### config.mk
export PLATFORM = ihp-sg13g2
export DESIGN_NAME = program_store_flat
export DESIGN_NICKNAME = d
export VERILOG_FILES = /design/src/rtl/cpu_pkg.sv /design/src/rtl/program_store_if.sv /design/src/rtl/program_store.sv /design/src/flat_wrapper.sv
export SDC_FILE = /design/constraint.sdc
export NUM_CORES = 1
export LEC_CHECK = 0
export BUFFER_PORTS_ARGS = -buffer_cell sg13g2_buf_2
export CAP_MARGIN = 10
export CORE_MARGIN = 22
export CORE_UTILIZATION = 41
export DETAILED_ROUTE_END_ITERATION = 10
export SLEW_MARGIN = 20
export SYNTH_ARGS = -nofsm -noshare
export SYNTH_HDL_FRONTEND = slang
export SYNTH_SLANG_ARGS = --single-unit
### constraint.sdc
create_clock -name clk -period 1.3 [get_ports clk]
set_clock_uncertainty 0.1 [all_clocks]
set_input_delay 0.13 -clock clk [delete_from_list [all_inputs] [get_ports clk]]
set_output_delay 0.13 -clock clk [all_outputs]
set_load 0.005 [all_outputs]
### src/rtl/cpu_pkg.sv
// rtl/cpu_pkg.sv - Shared opcode map, default program image and load FSM encodings.
package cpu_pkg;

  localparam logic [3:0] OP_NOP    = 4'h0;
  localparam logic [3:0] OP_LD_A   = 4'h1;
  localparam logic [3:0] OP_LD_B   = 4'h2;
  localparam logic [3:0] OP_OR_A_B = 4'h3;
  localparam logic [3:0] OP_SHL_A  = 4'h4;
  localparam logic [3:0] OP_INC_A  = 4'h5;
  localparam logic [3:0] OP_OUT_A  = 4'h6;
  localparam logic [3:0] OP_JMP    = 4'h7;

  typedef struct packed {
    logic [3:0] opcode;
    logic [3:0] arg;
  } word_t;

  // Word 0 is the rightmost element.
  localparam word_t [7:0] DEFAULT_PROGRAM = {
    {OP_NOP,    4'h0},
    {OP_JMP,    4'h3},
    {OP_OUT_A,  4'h0},
    {OP_INC_A,  4'h0},
    {OP_SHL_A,  4'h0},
    {OP_OR_A_B, 4'h0},
    {OP_LD_B,   4'h4},
    {OP_LD_A,   4'h2}
  };

  localparam logic [1:0] ST_RUN       = 2'd0;
  localparam logic [1:0] ST_LOAD_OP   = 2'd1;
  localparam logic [1:0] ST_LOAD_ARG  = 2'd2;
  localparam logic [1:0] ST_LOAD_DONE = 2'd3;

  function automatic word_t default_word(input int idx);
    if (idx >= 0 && idx < 8) begin
      return DEFAULT_PROGRAM[idx[2:0]];
    end
    return '0;
  endfunction

endpackage

### src/rtl/program_store_if.sv
// rtl/program_store_if.sv - CPU fetch bus: pc in, opcode/arg/cpu_hold out.
interface program_store_if #(
  parameter int ADDR_BITS = 3,
  parameter int NIBBLE    = 4
);
  logic [ADDR_BITS-1:0] pc;
  logic [NIBBLE-1:0]    opcode;
  logic [NIBBLE-1:0]    arg;
  logic                 cpu_hold;

  modport master (output pc, input opcode, input arg, input cpu_hold);
  modport slave  (input pc, output opcode, output arg, output cpu_hold);
endinterface

### src/rtl/program_store.sv
// rtl/program_store.sv - Register-file program store with front-panel nibble load mode.
module program_store
  import cpu_pkg::*;
#(
  parameter int ADDR_BITS = 3,
  parameter int NIBBLE    = 4
) (
  input  logic                 clk,
  input  logic                 reset_n,
  program_store_if.slave       fetch,
  input  logic                 mode_load,
  input  logic                 enter,
  input  logic [NIBBLE-1:0]    data_sw,
  output logic [ADDR_BITS-1:0] load_addr,
  output logic                 load_phase,
  output logic [NIBBLE-1:0]    echo,
  output logic                 loaded
);

  localparam int DEPTH = 2 ** ADDR_BITS;
  localparam logic [ADDR_BITS-1:0] LAST_ADDR = '1;
  localparam logic [ADDR_BITS-1:0] ADDR_ONE  = ADDR_BITS'(1);

  logic [NIBBLE-1:0] mem_op  [DEPTH];
  logic [NIBBLE-1:0] mem_arg [DEPTH];
  logic [1:0]        state;
  logic              enter_q;
  logic              enter_rise;

  // A held button only acts on its first cycle.
  assign enter_rise = enter & ~enter_q;

  assign fetch.opcode   = mem_op[fetch.pc];
  assign fetch.arg      = mem_arg[fetch.pc];
  assign fetch.cpu_hold = (state != ST_RUN);
  assign echo           = load_phase ? mem_arg[load_addr] : mem_op[load_addr];

  always_ff @(posedge clk or negedge reset_n) begin
    if (!reset_n) begin
      state      <= ST_RUN;
      load_addr  <= '0;
      load_phase <= 1'b0;
      loaded     <= 1'b0;
      enter_q    <= 1'b0;
      for (int i = 0; i < DEPTH; i++) begin
        mem_op[i]  <= NIBBLE'(default_word(i).opcode);
        mem_arg[i] <= NIBBLE'(default_word(i).arg);
      end
    end else begin
      enter_q <= enter;
      case (state)
        ST_RUN: begin
          if (mode_load) begin
            state      <= ST_LOAD_OP;
            load_addr  <= '0;
            load_phase <= 1'b0;
            loaded     <= 1'b0;
          end
        end
        ST_LOAD_OP: begin
          // Leaving load mode outranks a simultaneous button edge.
          if (!mode_load) begin
            state <= ST_RUN;
          end else if (enter_rise) begin
            mem_op[load_addr] <= data_sw;
            state             <= ST_LOAD_ARG;
            load_phase        <= 1'b1;
          end
        end
        ST_LOAD_ARG: begin
          if (!mode_load) begin
            state <= ST_RUN;
          end else if (enter_rise) begin
            mem_arg[load_addr] <= data_sw;
            if (load_addr == LAST_ADDR) begin
              state  <= ST_LOAD_DONE;
              loaded <= 1'b1;
            end else begin
              load_addr  <= load_addr + ADDR_ONE;
              load_phase <= 1'b0;
              state      <= ST_LOAD_OP;
            end
          end
        end
        ST_LOAD_DONE: begin
          if (!mode_load) begin
            state <= ST_RUN;
          end
        end
        default: state <= ST_RUN;
      endcase
    end
  end

endmodule

### src/flat_wrapper.sv
// flat-port wrapper written by rule: the top's interface ports become plain ports
module program_store_flat import cpu_pkg::*;
#(
  parameter int ADDR_BITS = 3,
  parameter int NIBBLE    = 4
)
  (clk, reset_n, mode_load, enter, data_sw, load_addr, load_phase, echo, loaded, fetch_pc, fetch_opcode, fetch_arg, fetch_cpu_hold);
  program_store_if #(.ADDR_BITS(ADDR_BITS), .NIBBLE(NIBBLE)) fetch_i ();
  input  logic clk;
  input  logic reset_n;
  input  logic mode_load;
  input  logic enter;
  input  logic [NIBBLE-1:0] data_sw;
  output logic [ADDR_BITS-1:0] load_addr;
  output logic load_phase;
  output logic [NIBBLE-1:0] echo;
  output logic loaded;
  input wire logic [$bits(fetch_i.pc)-1:0] fetch_pc;
  output wire logic [$bits(fetch_i.opcode)-1:0] fetch_opcode;
  output wire logic [$bits(fetch_i.arg)-1:0] fetch_arg;
  output wire logic [$bits(fetch_i.cpu_hold)-1:0] fetch_cpu_hold;
  assign fetch_i.pc = fetch_pc;
  assign fetch_opcode = fetch_i.opcode;
  assign fetch_arg = fetch_i.arg;
  assign fetch_cpu_hold = fetch_i.cpu_hold;
  program_store #(.ADDR_BITS(ADDR_BITS), .NIBBLE(NIBBLE)) u_core (.clk(clk), .reset_n(reset_n), .fetch(fetch_i), .mode_load(mode_load), .enter(enter), .data_sw(data_sw), .load_addr(load_addr), .load_phase(load_phase), .echo(echo), .loaded(loaded));
endmodule
After elaboration in Yosys (flattened, before gate mapping)
Cells that the tools add are included.

word-level totals
  register bits after elaboration = 72
  bits of input ports = 11
  output and inout bits = 18
  word-level logic and storage cells = 95

cells by class
  add/sub/neg operators = 1
  $lt $le $gt $ge = 3
  equal/unequal tests = 14
  muxes and demuxes = 41
  bitwise operators = 4
  reduce and logical (&&, ||, !) cells = 11

operators by type and width
  cell                 number
  $bwmux 32            2
  $bmux 4 s3           4
  $mux 4               10
  $mux 2               7
  $demux 4 s3          1
  $mux 3               4
  $ne 2x2->1 const B   5
  $reduce_and 5->1     2
  $mux 1               9
  $ge 4x4->1 const B   2
  $not 3->4            2
  $pmux 2 s4           1
  $reduce_and 7->1     1
  $ne 2x1->1 const B   3
  $ne 3x2->1 const B   2
  $pmux 3 s2           1
  $reduce_and 3->1     2
  $eq 2x2->1 const B   2
  $lt 4x1->1 const B   1
  $reduce_and 4->1     1
  $reduce_bool 2->1    2
  $add 3x1->3 const B  1
  $eq 3x3->1 const B   1
  $pmux 1 s3           1
  other kinds (7)      7

Depth between registers and ports, before layout
Gate-level depths: netlist (run 1).

  depth after elaboration = 6
  mapped depth = 8
  gate-level depth less buffers = 5

Worst setup path after synthesis (run 1)
No wires, ideal clock.

  path type = register -> register
  start point = reg u_core.state[0]
  end point = reg u_core.mem_arg[25] (netlist bit)
  library setup time = 122 ps
  arrival = 895 ps
  required time = 1078 ps
  slack = 183 ps
  cell stages (with the launch flop) = 7
  clock period less this slack = 1117 ps
  cell sequence = dfrbpq_1 buf_16 nor2_2 and4_2 and2_2 buf_8 mux2_1

on the way
  cells in the longest elaborated chain, start to end = 2

RTL lines
  item                           line                 source
  start, declared                program_store.sv:26  logic [1:0] state;
  start signal, assigned         program_store.sv:40  state <= ST_RUN;
  start signal, assigned         program_store.sv:54  state <= ST_LOAD_OP;
  start signal, assigned         program_store.sv:63  state <= ST_RUN;
  $eq 2x2->1                     program_store.sv:51  case (state)
  $reduce_and 3->1 (no line)     --
  end signal, assigned by index  program_store.sv:47  mem_arg[i] <= NIBBLE'(default_word(i).arg);
  end signal, assigned by index  program_store.sv:74  mem_arg[load_addr] <= data_sw;
  end, declared                  program_store.sv:25  logic [NIBBLE-1:0] mem_arg [DEPTH];

No other way between the ends.
A chain may end at the register's enable or synchronous reset.

Worst setup path in the final report (run 1)
  start point = reg u_core.load_addr[0]
  end point = out echo[1]

on the way
  cells in the longest elaborated chain, start to end = 5
  elaborated cells between the ends (all ways) = 8
  those cells by class = 7 x mux; 1 x bitwise

RTL lines
  item                                        line                 source
  start, declared                             program_store.sv:14  output logic [ADDR_BITS-1:0] load_addr,
  start signal, assigned                      program_store.sv:79  load_addr <= load_addr + ADDR_ONE;
  $not 3->4 (implied by the code) (*)         program_store.sv:36  assign echo = load_phase ? mem_arg[load_addr] : mem_op[load_addr];
  $bmux 4 s3                                  program_store.sv:36
  $mux 4 (implied by the code) (2 in series)  program_store.sv:36
  $mux 4 (*)                                  program_store.sv:36
  end, declared                               flat_wrapper.sv:16   output logic [NIBBLE-1:0] echo;

Every way passes the cells marked *; elsewhere a longest branch is shown, timed or not. The select of a mux whose other input is x is not followed.

==> flow_metrics.tcl, run 1 <==
set metrics [dict create \
    status "finished, violations left" \
    violations "fanout limit, setup timing" \
    syn_nets 378 \
    final.fill_count 1016 \
    path_clk_slew_ps 30 \
    cap_violations 0 \
    worstPathMaxFanout 6 \
    num_antenna_cells 0 \
    slew_headroom 0.901 \
    htree_levels 4 \
    die_w_um 180 \
    p_per_area_nw_per_um2 630 \
    coreArea_um2 17900 \
    layout_common_cells "dfrbpq_1, mux2_1, buf_1" \
    cp-start-kind "flop" \
    yosys_warnings 1 \
    metal3_length_mm 6.60 \
    tap_cells 0 \
    synthesis.area_um2 7560 \
    grt_setup_unrepaired "true" \
    dpl.cell_count 413 \
    ys_ff_latch 72 \
    synth_comb_area_leader "multiplexers" \
    port_buffers 28 \
    cts_tree "done" \
    placed_cell_area_um2 7790 \
    path_class "flop to output port" \
    wl_metal4_um 504 \
    grt_pass1_vias 3204 \
    ir_drop_v 0.00529 \
    worstPathRequired_ps 1070 \
    postRouteAntennaNets 0 \
    synthCells 367 \
    grt_remaining_overflow 0 \
    vias 2979 \
    gp_congestion 0.484 \
    drive_gt1_frac 0.237 \
    wl_metal2_mm 7.31 \
    synth_compound_area_frac 0.0813 \
    end_kind "output port" \
    min_path_cells 5 \
    chipHeight_um 180 \
    max_stage_delay_ps 210 \
    syn2layout_area_growth_pct 14.1 \
    dp_hpwl_mm 10.9 \
    setup_viol 4 \
    hold_path_class "input port to flop" \
    drt-initial-drc-count 147 \
    synth_mux_area_frac 0.252 \
    pre_cts_ws_ps 3.62 \
    leakage_uw 0.639 \
    clk_path_buf_depth 2 \
    dieArea_um2 32300 \
    io_pins 29 \
    drt_pass1_iterations 4 \
    clock.fmax_ghz 0.675 \
    drc_errors 0 \
    timing.final.ws_setup_ps -181 \
    antenna_found_initial 0 \
    whs_ps 52.0 \
    worstMarginPinSlew_ps 248 \
    finalCritPeriodShare 1.14 \
    final_common_cell "dfrbpq_1" \
    worst_path_max_delay_cell "dfrbpq_2" \
    reg2reg_depth 6 \
    start_util 0.422 \
    seq_area_frac_synth 0.467 \
    path_cells "buf_2 -> nor2_2 -> buf_2 -> a22oi_1 -> a21o_1 -> a22oi_1 -> buf_2" \
    grt_usage 0.0635 \
    hold_viol_final 0 \
    nNetsFinal 465 \
    post_drt_wl_per_cell_um 31.3 \
    fin_crit_ps 1480 \
    synthSimpleGateAreaFrac 0.110 \
    rows 35 \
    drv_fanout 1 \
    synth-xor-area-share 0 \
    clock_sink_count 72 \
    routed_wl_mm 14.4 \
    layout.cells.non_filler 460 \
    cpMostUsedCell "buf_2" \
    avgSynthCellArea_um2 20.6 \
    drv_slew 0 \
    synth.distinct_cells 30 \
    grt_pass1_wl_mm 22.3 \
    viasPerCell 6.48 \
    crit_arrival_ps 1250 \
    reg2reg_slack_ps 40 \
    grt_max_degree 17 \
    numCtsBuffers 17 \
    clock_latency_ps 330 \
    fin_area_um2 8630 \
    tns_ps -684 \
    cts_root_buf "buf_4" \
]
-- final timing paths --
| check | from | endpoint |
|---|---|---|
| worst max-delay path | u_core.load_addr[0] | echo[1] |
| worst min-delay path | mode_load | u_core.load_addr[1] |
| worst max register to register | u_core.load_addr[2] | u_core.mem_op[0] |
| worst min register to register | u_core.loaded | u_core.loaded |
| max in group asynchronous | reset_n | u_core.mem_op[21] |
| min in group asynchronous | reset_n | u_core.load_addr[2] |
-- stage by stage --
step | util | total power, uW
floorplan | - | 3650
global placement | 0.435 | 3870
detailed placement | 0.435 | 3880
CTS | 0.472 | 5460
global route | 0.482 | 5620
finish | 0.482 | 5440
-- worst max-delay path, delay by kind of cell (launching register included) --
family                 cells  cell delay (ps)
buffers and inverters      3              330
AOI/OAI and AO/OA          3              320
DFF                        1              210
and+or+nand+nor            1               70
-- state kept, by name (all words and copies together), names as in the netlist --
register	cells
u_core.loaded	1
u_core.enter_q	1
u_core.load_phase	1
u_core.state	2
u_core.mem_op	32
u_core.mem_arg	32
u_core.load_addr	3
-- synthesized netlist by cell type --
cell type | count | share of area
a21o_1 | 1 | 0.0017
a21oi_1 | 25 | 0.030
a221oi_1 | 3 | 0.0058
a22oi_1 | 8 | 0.011
and2_1 | 9 | 0.011
and2_2 | 4 | 0.0058
and4_2 | 2 | 0.0043
buf_1 | 9 | 0.0086
buf_16 | 1 | 0.0060
buf_2 | 8 | 0.0096
buf_4 | 6 | 0.012
buf_8 | 12 | 0.037
dfrbpq_1 | 72 | 0.47
inv_1 | 13 | 0.0094
inv_16 | 1 | 0.0046
inv_2 | 2 | 0.0019
inv_4 | 1 | 0.0014
mux2_1 | 63 | 0.15
mux4_1 | 20 | 0.10
nand2_1 | 28 | 0.027
nand2b_1 | 4 | 0.0048
nand3_1 | 4 | 0.0048
nor2_1 | 21 | 0.020
nor2_2 | 10 | 0.014
nor2b_1 | 2 | 0.0024
nor2b_2 | 4 | 0.0067
nor3_1 | 4 | 0.0048
o21ai_1 | 27 | 0.032
or2_1 | 2 | 0.0024
or2_2 | 1 | 0.0014
-- logic make-up after synthesis --
logic type / Yosys count
muxes: 83
and+or+nand+nor: 95
AOI/OAI and AO/OA: 64
buffers and inverters: 53
DFF: 72
-- cell type report --
cell class / count / area, um^2 / area share
sequential: 72 / 3540 / 0.410
multi-input combinational: 242 / 3370 / 0.391
timing repair buffer: 104 / 1140 / 0.132
clock buffer: 17 / 392 / 0.0454
inverter: 17 / 142 / 0.0164
clock inverter: 8 / 43.5 / 0.00505
-- routing by layer --
metal | vias to the layer above | share of wire | GRT usage
Metal1 | 1549 | - | -
Metal2 | 1374 | 0.51 | 0.155
Metal5 | - | 0 | 0
Metal3 | 56 | 0.46 | 0.105
Metal4 | 0 | 0.035 | 0
-- what timing repair did --
action / 4_1_cts / 5_1_grt
hold buffers: 7 / 0
pin swaps: 8 / 7
setup endpoints to repair: 7 / 12
resized for setup: 16 / 12
hold endpoints to repair: 30 / 0
setup buffers: 6 / 10
-- power breakdown --
part / internal (uW) / switching (uW)
sequential: 3170 / 69.3
clock: 945 / 609
combinational: 347 / 299
total: 4460 / 978
Note: power is estimated with default switching activity, not from simulation.
==> run 2, diff against run 1 <==
--- a/config.mk
+++ b/config.mk
@@ -7,7 +7,6 @@
 export LEC_CHECK = 0
 export BUFFER_PORTS_ARGS = -buffer_cell sg13g2_buf_2
 export CAP_MARGIN = 10
-export CORE_MARGIN = 22
 export CORE_UTILIZATION = 41
 export DETAILED_ROUTE_END_ITERATION = 10
 export SLEW_MARGIN = 20
==> run 2 against run 1 <==
  * The flow still finishes with violations (fanout limit, setup timing)
  * Design area fell by 1.5%
  * Sequential power barely moved
  * Critical path depth rose by 1
  * Critical endpoint is now echo[2]
==> flow_metrics.tcl, run 2 (same netlist as run 1, synthesis figures left out) <==
set metrics [dict create \
    power_frac_comb 0.120 \
    status "finished, violations left" \
    drt-initial-drc-count 148 \
    syn2layout_area_growth_pct 12.4 \
    seqPwrFrac 0.593 \
    post_drt_wl_per_cell_um 32.2 \
    tap_cells 0 \
    sw_frac_of_total 0.182 \
    dp_hpwl_mm 11.0 \
    nNetsFinal 457 \
    cts_root_buf "buf_4" \
    viasPerCell 6.75 \
    ir_drop_v 0.00690 \
    leakage_uw 0.646 \
    cp-start-kind "flop" \
    clock_latency_ps 340 \
    rows 35 \
    min_path_cells 2 \
    timing.final.ws_setup_ps -230 \
    p_per_area_nw_per_um2 642 \
    timing.rr.end "u_core.mem_op[10]" \
    reg2reg_slack_ps 30 \
    setup_viol 4 \
    slew_headroom 0.901 \
    hold_viol_final 0 \
    routed_wl_mm 14.5 \
    start_util 0.422 \
    whs_ps 169 \
    reg2reg_depth 5 \
    coreArea_um2 17900 \
    worstMarginPinSlew_ps 249 \
    grt_pass1_wl_mm 22.7 \
    fin_area_um2 8500 \
    finalCritPeriodShare 1.18 \
    worstPathMaxFanout 8 \
    min_from "enter" \
    die_w_um 171 \
    drc_errors 0 \
    gp_congestion 0.477 \
    grt_usage 0.0718 \
    grt_max_degree 17 \
    grt_use_metal4 0 \
    pre_cts_ws_ps 23.9 \
    clkPwrFrac 0.287 \
    worstPathRequired_ps 1070 \
    vias 3049 \
    drt_pass1_iterations 4 \
    tns_ps -849 \
    grt_setup_unrepaired "true" \
    clock_sink_count 72 \
    num_antenna_cells 0 \
    use_metal3 0.123 \
    grt-busiest-layer "Metal2" \
    io_pins 29 \
    dieArea_um2 29200 \
    layout_common_cells "dfrbpq_1, mux2_1, buf_2" \
    r2r_start "u_core.load_addr[0]" \
    final_common_cell "dfrbpq_1" \
    drv_fanout 1 \
    fin_crit_ps 1530 \
    violations "fanout limit, setup timing" \
    antenna_found_initial 0 \
    drive_gt1_frac 0.230 \
    clock.fmax_ghz 0.653 \
    chipHeight_um 171 \
    path_clk_slew_ps 30 \
    clk_path_buf_depth 2 \
    path_class "flop to output port" \
    numCtsBuffers 17 \
    drv_slew 0 \
    hold_path_class "input port to flop" \
    postRouteAntennaNets 0 \
    finalPower_uw 5460 \
    final.fill_count 1007 \
    hold_path_end "u_core.enter_q" \
    grt_remaining_overflow 0 \
    use_metal2 0.169 \
    cts_tree "done" \
    placed_cell_area_um2 7780 \
    p_int_uw 4460 \
    port_buffers 28 \
    cap_violations 0 \
    grt_pass1_vias 3227 \
    top_regs "u_core.mem_arg x32, u_core.mem_op x32, u_core.load_addr x3" \
    crit_arrival_ps 1300 \
    end_kind "output port" \
    htree_levels 4 \
    p_sw_uw 992 \
]
-- run 2: cell types whose count changed in the layout (fill, tap and decap cells not counted), sizes merged --
cell	delta
buf	-8
-- run 2: stage by stage --
step,util,cells
floorplan,-,367
global placement,0.435,413
detailed placement,0.435,413
CTS,0.472,451
global route,0.474,452
finish,0.474,452
-- run 2: power by group through the flow --
stage	logic (uW)	registers, uW	clock network (uW)
3_5_place_dp	616	3260	0
2_1_floorplan	414	3240	0
5_1_grt	714	3240	1690
6_report	653	3230	1570
3_3_place_gp	606	3260	0
4_1_cts	650	3230	1580
-- run 2: what timing repair did --
item	in CTS	in global routing
gates resized for setup	18	6
setup endpoints to repair	4	31
setup buffers	6	1
hold endpoints to repair	28	0
pin swaps	4	2
hold buffers	7	0
-- run 2: worst max path at each step --
stage / slack, ps / from / endpoint / cells past startpoint
after floorplan: 180 / u_core.state[0] / u_core.mem_arg[25] / 6
after global placement: 50 / mode_load / u_core.mem_op[31] / 5
after detailed placement: 20 / u_core.load_addr[2] / u_core.mem_op[13] / 4
after CTS: -220 / u_core.load_addr[2] / echo[0] / 7
after global routing: -320 / u_core.load_addr[2] / echo[3] / 6
final: -230 / u_core.load_addr[2] / echo[2] / 8
-- run 2: metal layers --
layer | routed length [um] | part of all wire
Metal2 | 7400 | 0.51
Metal3 | 6920 | 0.48
Metal5 | 0 | 0
Metal4 | 227 | 0.016
-- run 2: layout make-up --
type	instances	area, um^2	area share
clock buffers	17	392	0.0461
multi-input cells	242	3360	0.396
clock inverters	8	43.5	0.00513
flip-flops and latches	72	3530	0.416
repair buffers	96	1030	0.121
inverters	17	140	0.0164
-- run 2: worst max-delay path, cell delays in order (launching register included) --
cell      delay [ps]
dfrbpq_2         260
buf_8            120
buf_8             80
nand2b_1          50
o21ai_1           40
a22oi_1           90
or2_1            120
a22oi_1           90
buf_2            110
==> run 3, diff against run 2 <==
--- a/config.mk
+++ b/config.mk
@@ -7,7 +7,9 @@
 export LEC_CHECK = 0
 export BUFFER_PORTS_ARGS = -buffer_cell sg13g2_buf_2
 export CAP_MARGIN = 10
+export CORE_ASPECT_RATIO = 1.2
 export CORE_UTILIZATION = 41
+export CTS_BUF_LIST = sg13g2_buf_16
 export DETAILED_ROUTE_END_ITERATION = 10
 export SLEW_MARGIN = 20
 export SYNTH_ARGS = -nofsm -noshare
==> run 3 against run 2 <==
  * Core utilization grew 2.3 points
  * Critical path type unchanged
  * The run still ends with fanout limit, setup timing unresolved
  * Sequential share of layout area decreased by 1.5 points
  * Worst hold slack got worse by 150 ps
  * Count of clock-buffer cells in the layout stayed put
  * Worst setup slack better by 140 ps
==> flow_metrics.tcl, run 3 (same netlist as run 1, synthesis figures left out) <==
set metrics [dict create \
    min_path_cells 2 \
    path_class "flop to output port" \
    dp_hpwl_mm 11.0 \
    layout_common_cells "dfrbpq_1, mux2_1, buf_1" \
    postRouteAntennaNets 0 \
    numCtsBuffers 17 \
    layout.cells.non_filler 447 \
    drive_gt1_frac 0.235 \
    antenna_found_initial 0 \
    drv_slew 0 \
    p_per_area_nw_per_um2 746 \
    rows 38 \
    cp-start-kind "flop" \
    cts_root_buf "buf_16" \
    worstPathMaxFanout 8 \
    dieArea_um2 29200 \
    cap_violations 0 \
    grt_usage 0.0724 \
    dpl.cell_count 411 \
    cts_tree "done" \
    syn2layout_area_growth_pct 16.7 \
    tap_cells 0 \
    worstMarginPinSlew_ps 240 \
    routed_wl_mm 15.0 \
    fin_crit_ps 1390 \
    htree_levels 4 \
    nNetsFinal 452 \
    worstPathRequired_ps 1070 \
    final_core_util 0.498 \
    top_regs "u_core.mem_arg x32, u_core.mem_op x32, u_core.load_addr x3" \
    drv_fanout 1 \
    drc_errors 0 \
    status "finished, violations left" \
    vias 3066 \
    slew_headroom 0.904 \
    grt_pass1_wl_mm 23.3 \
    path_clk_slew_ps 20 \
    violations "fanout limit, setup timing" \
    coreArea_um2 17700 \
    grt_max_degree 17 \
    viasPerCell 6.86 \
    leakage_uw 0.627 \
    ir_drop_v 0.0156 \
    setup_viol 4 \
    reg2reg_depth 6 \
    clk_path_buf_depth 2 \
    chipHeight_um 184 \
    grt_pass1_vias 3259 \
    hold_path_class "input port to flop" \
    timing.final.ws_setup_ps -86.0 \
    post_drt_wl_per_cell_um 33.5 \
    io_pins 29 \
    port_buffers 28 \
    whs_ps 15.9 \
    crit_arrival_ps 1160 \
    clock_latency_ps 210 \
    drt-initial-drc-count 170 \
    tns_ps -199 \
    num_antenna_cells 0 \
    drt_pass1_iterations 4 \
    finalCritPeriodShare 1.07 \
    grt_setup_unrepaired "true" \
    gp_congestion 0.491 \
    clock.fmax_ghz 0.721 \
    final.fill_count 960 \
    hold_viol_final 0 \
    die_w_um 159 \
    end_kind "output port" \
    final_common_cell "dfrbpq_1" \
    grt_remaining_overflow 0 \
    clock_sink_count 72 \
    start_util 0.427 \
]
-- run 3: worst max-delay path: stages, from the launching register on --
cell,delay [ps]
dfrbpq_2,200
buf_8,100
nor2b_2,140
a221oi_1,100
a21o_1,120
a22oi_1,150
buf_2,130
-- run 3: cell type report --
| type | count | area [um^2] | share of cell area |
|---|---|---|---|
| inverter | 17 | 138 | 0.0156 |
| sequential | 72 | 3530 | 0.400 |
| clock inverter | 8 | 43.5 | 0.00494 |
| clock buffer | 17 | 771 | 0.0874 |
| timing repair buffer | 91 | 956 | 0.108 |
| multi-input combinational | 242 | 3380 | 0.383 |
-- run 3: metrics by stage --
step | cell area (um^2) | power, uW | worst slack [ps]
2_1_floorplan | 7560 | 3650 | 183
3_3_place_gp | 7770 | 3880 | 23.7
3_5_place_dp | 7770 | 3880 | 35.3
4_1_cts | 8760 | 6590 | -80.9
5_1_grt | 8820 | 6790 | -142
6_report | 8820 | 6590 | -86.0
-- run 3: worst paths after layout --
kind	slack, ps	endpoint	from
worst max-delay path	-90	echo[1]	u_core.load_addr[0]
worst min-delay path	20	u_core.mem_op[25]	data_sw[1]
worst max register to register	60	u_core.mem_op[11]	u_core.load_addr[0]
worst min register to register	190	u_core.loaded	u_core.loaded
max in group asynchronous	640	u_core.load_phase	reset_n
min in group asynchronous	60	u_core.mem_arg[30]	reset_n
-- run 3: repair_timing --
item / CTS / global route
gates resized for setup: 18 / 8
hold buffers: 1 / 0
pin swaps: 3 / 5
setup buffers: 8 / 2
setup endpoints to repair: 4 / 8
endpoints found under the hold margin: 1 / 0
-- run 3: power by group --
| group | switching [uW] | internal (uW) | total, uW |
|---|---|---|---|
| clock | 778 | 1900 | 2680 |
| sequential | 63.4 | 3180 | 3240 |
| combinational | 318 | 348 | 666 |
-- run 3: metal layers --
metal | global-route usage | wire length (um) | vias up
Metal1 | - | - | 1520
Metal2 | 0.187 | 7960 | 1482
Metal3 | 0.112 | 6590 | 64
Metal4 | 0 | 421 | 0
Metal5 | 0 | 0 | -
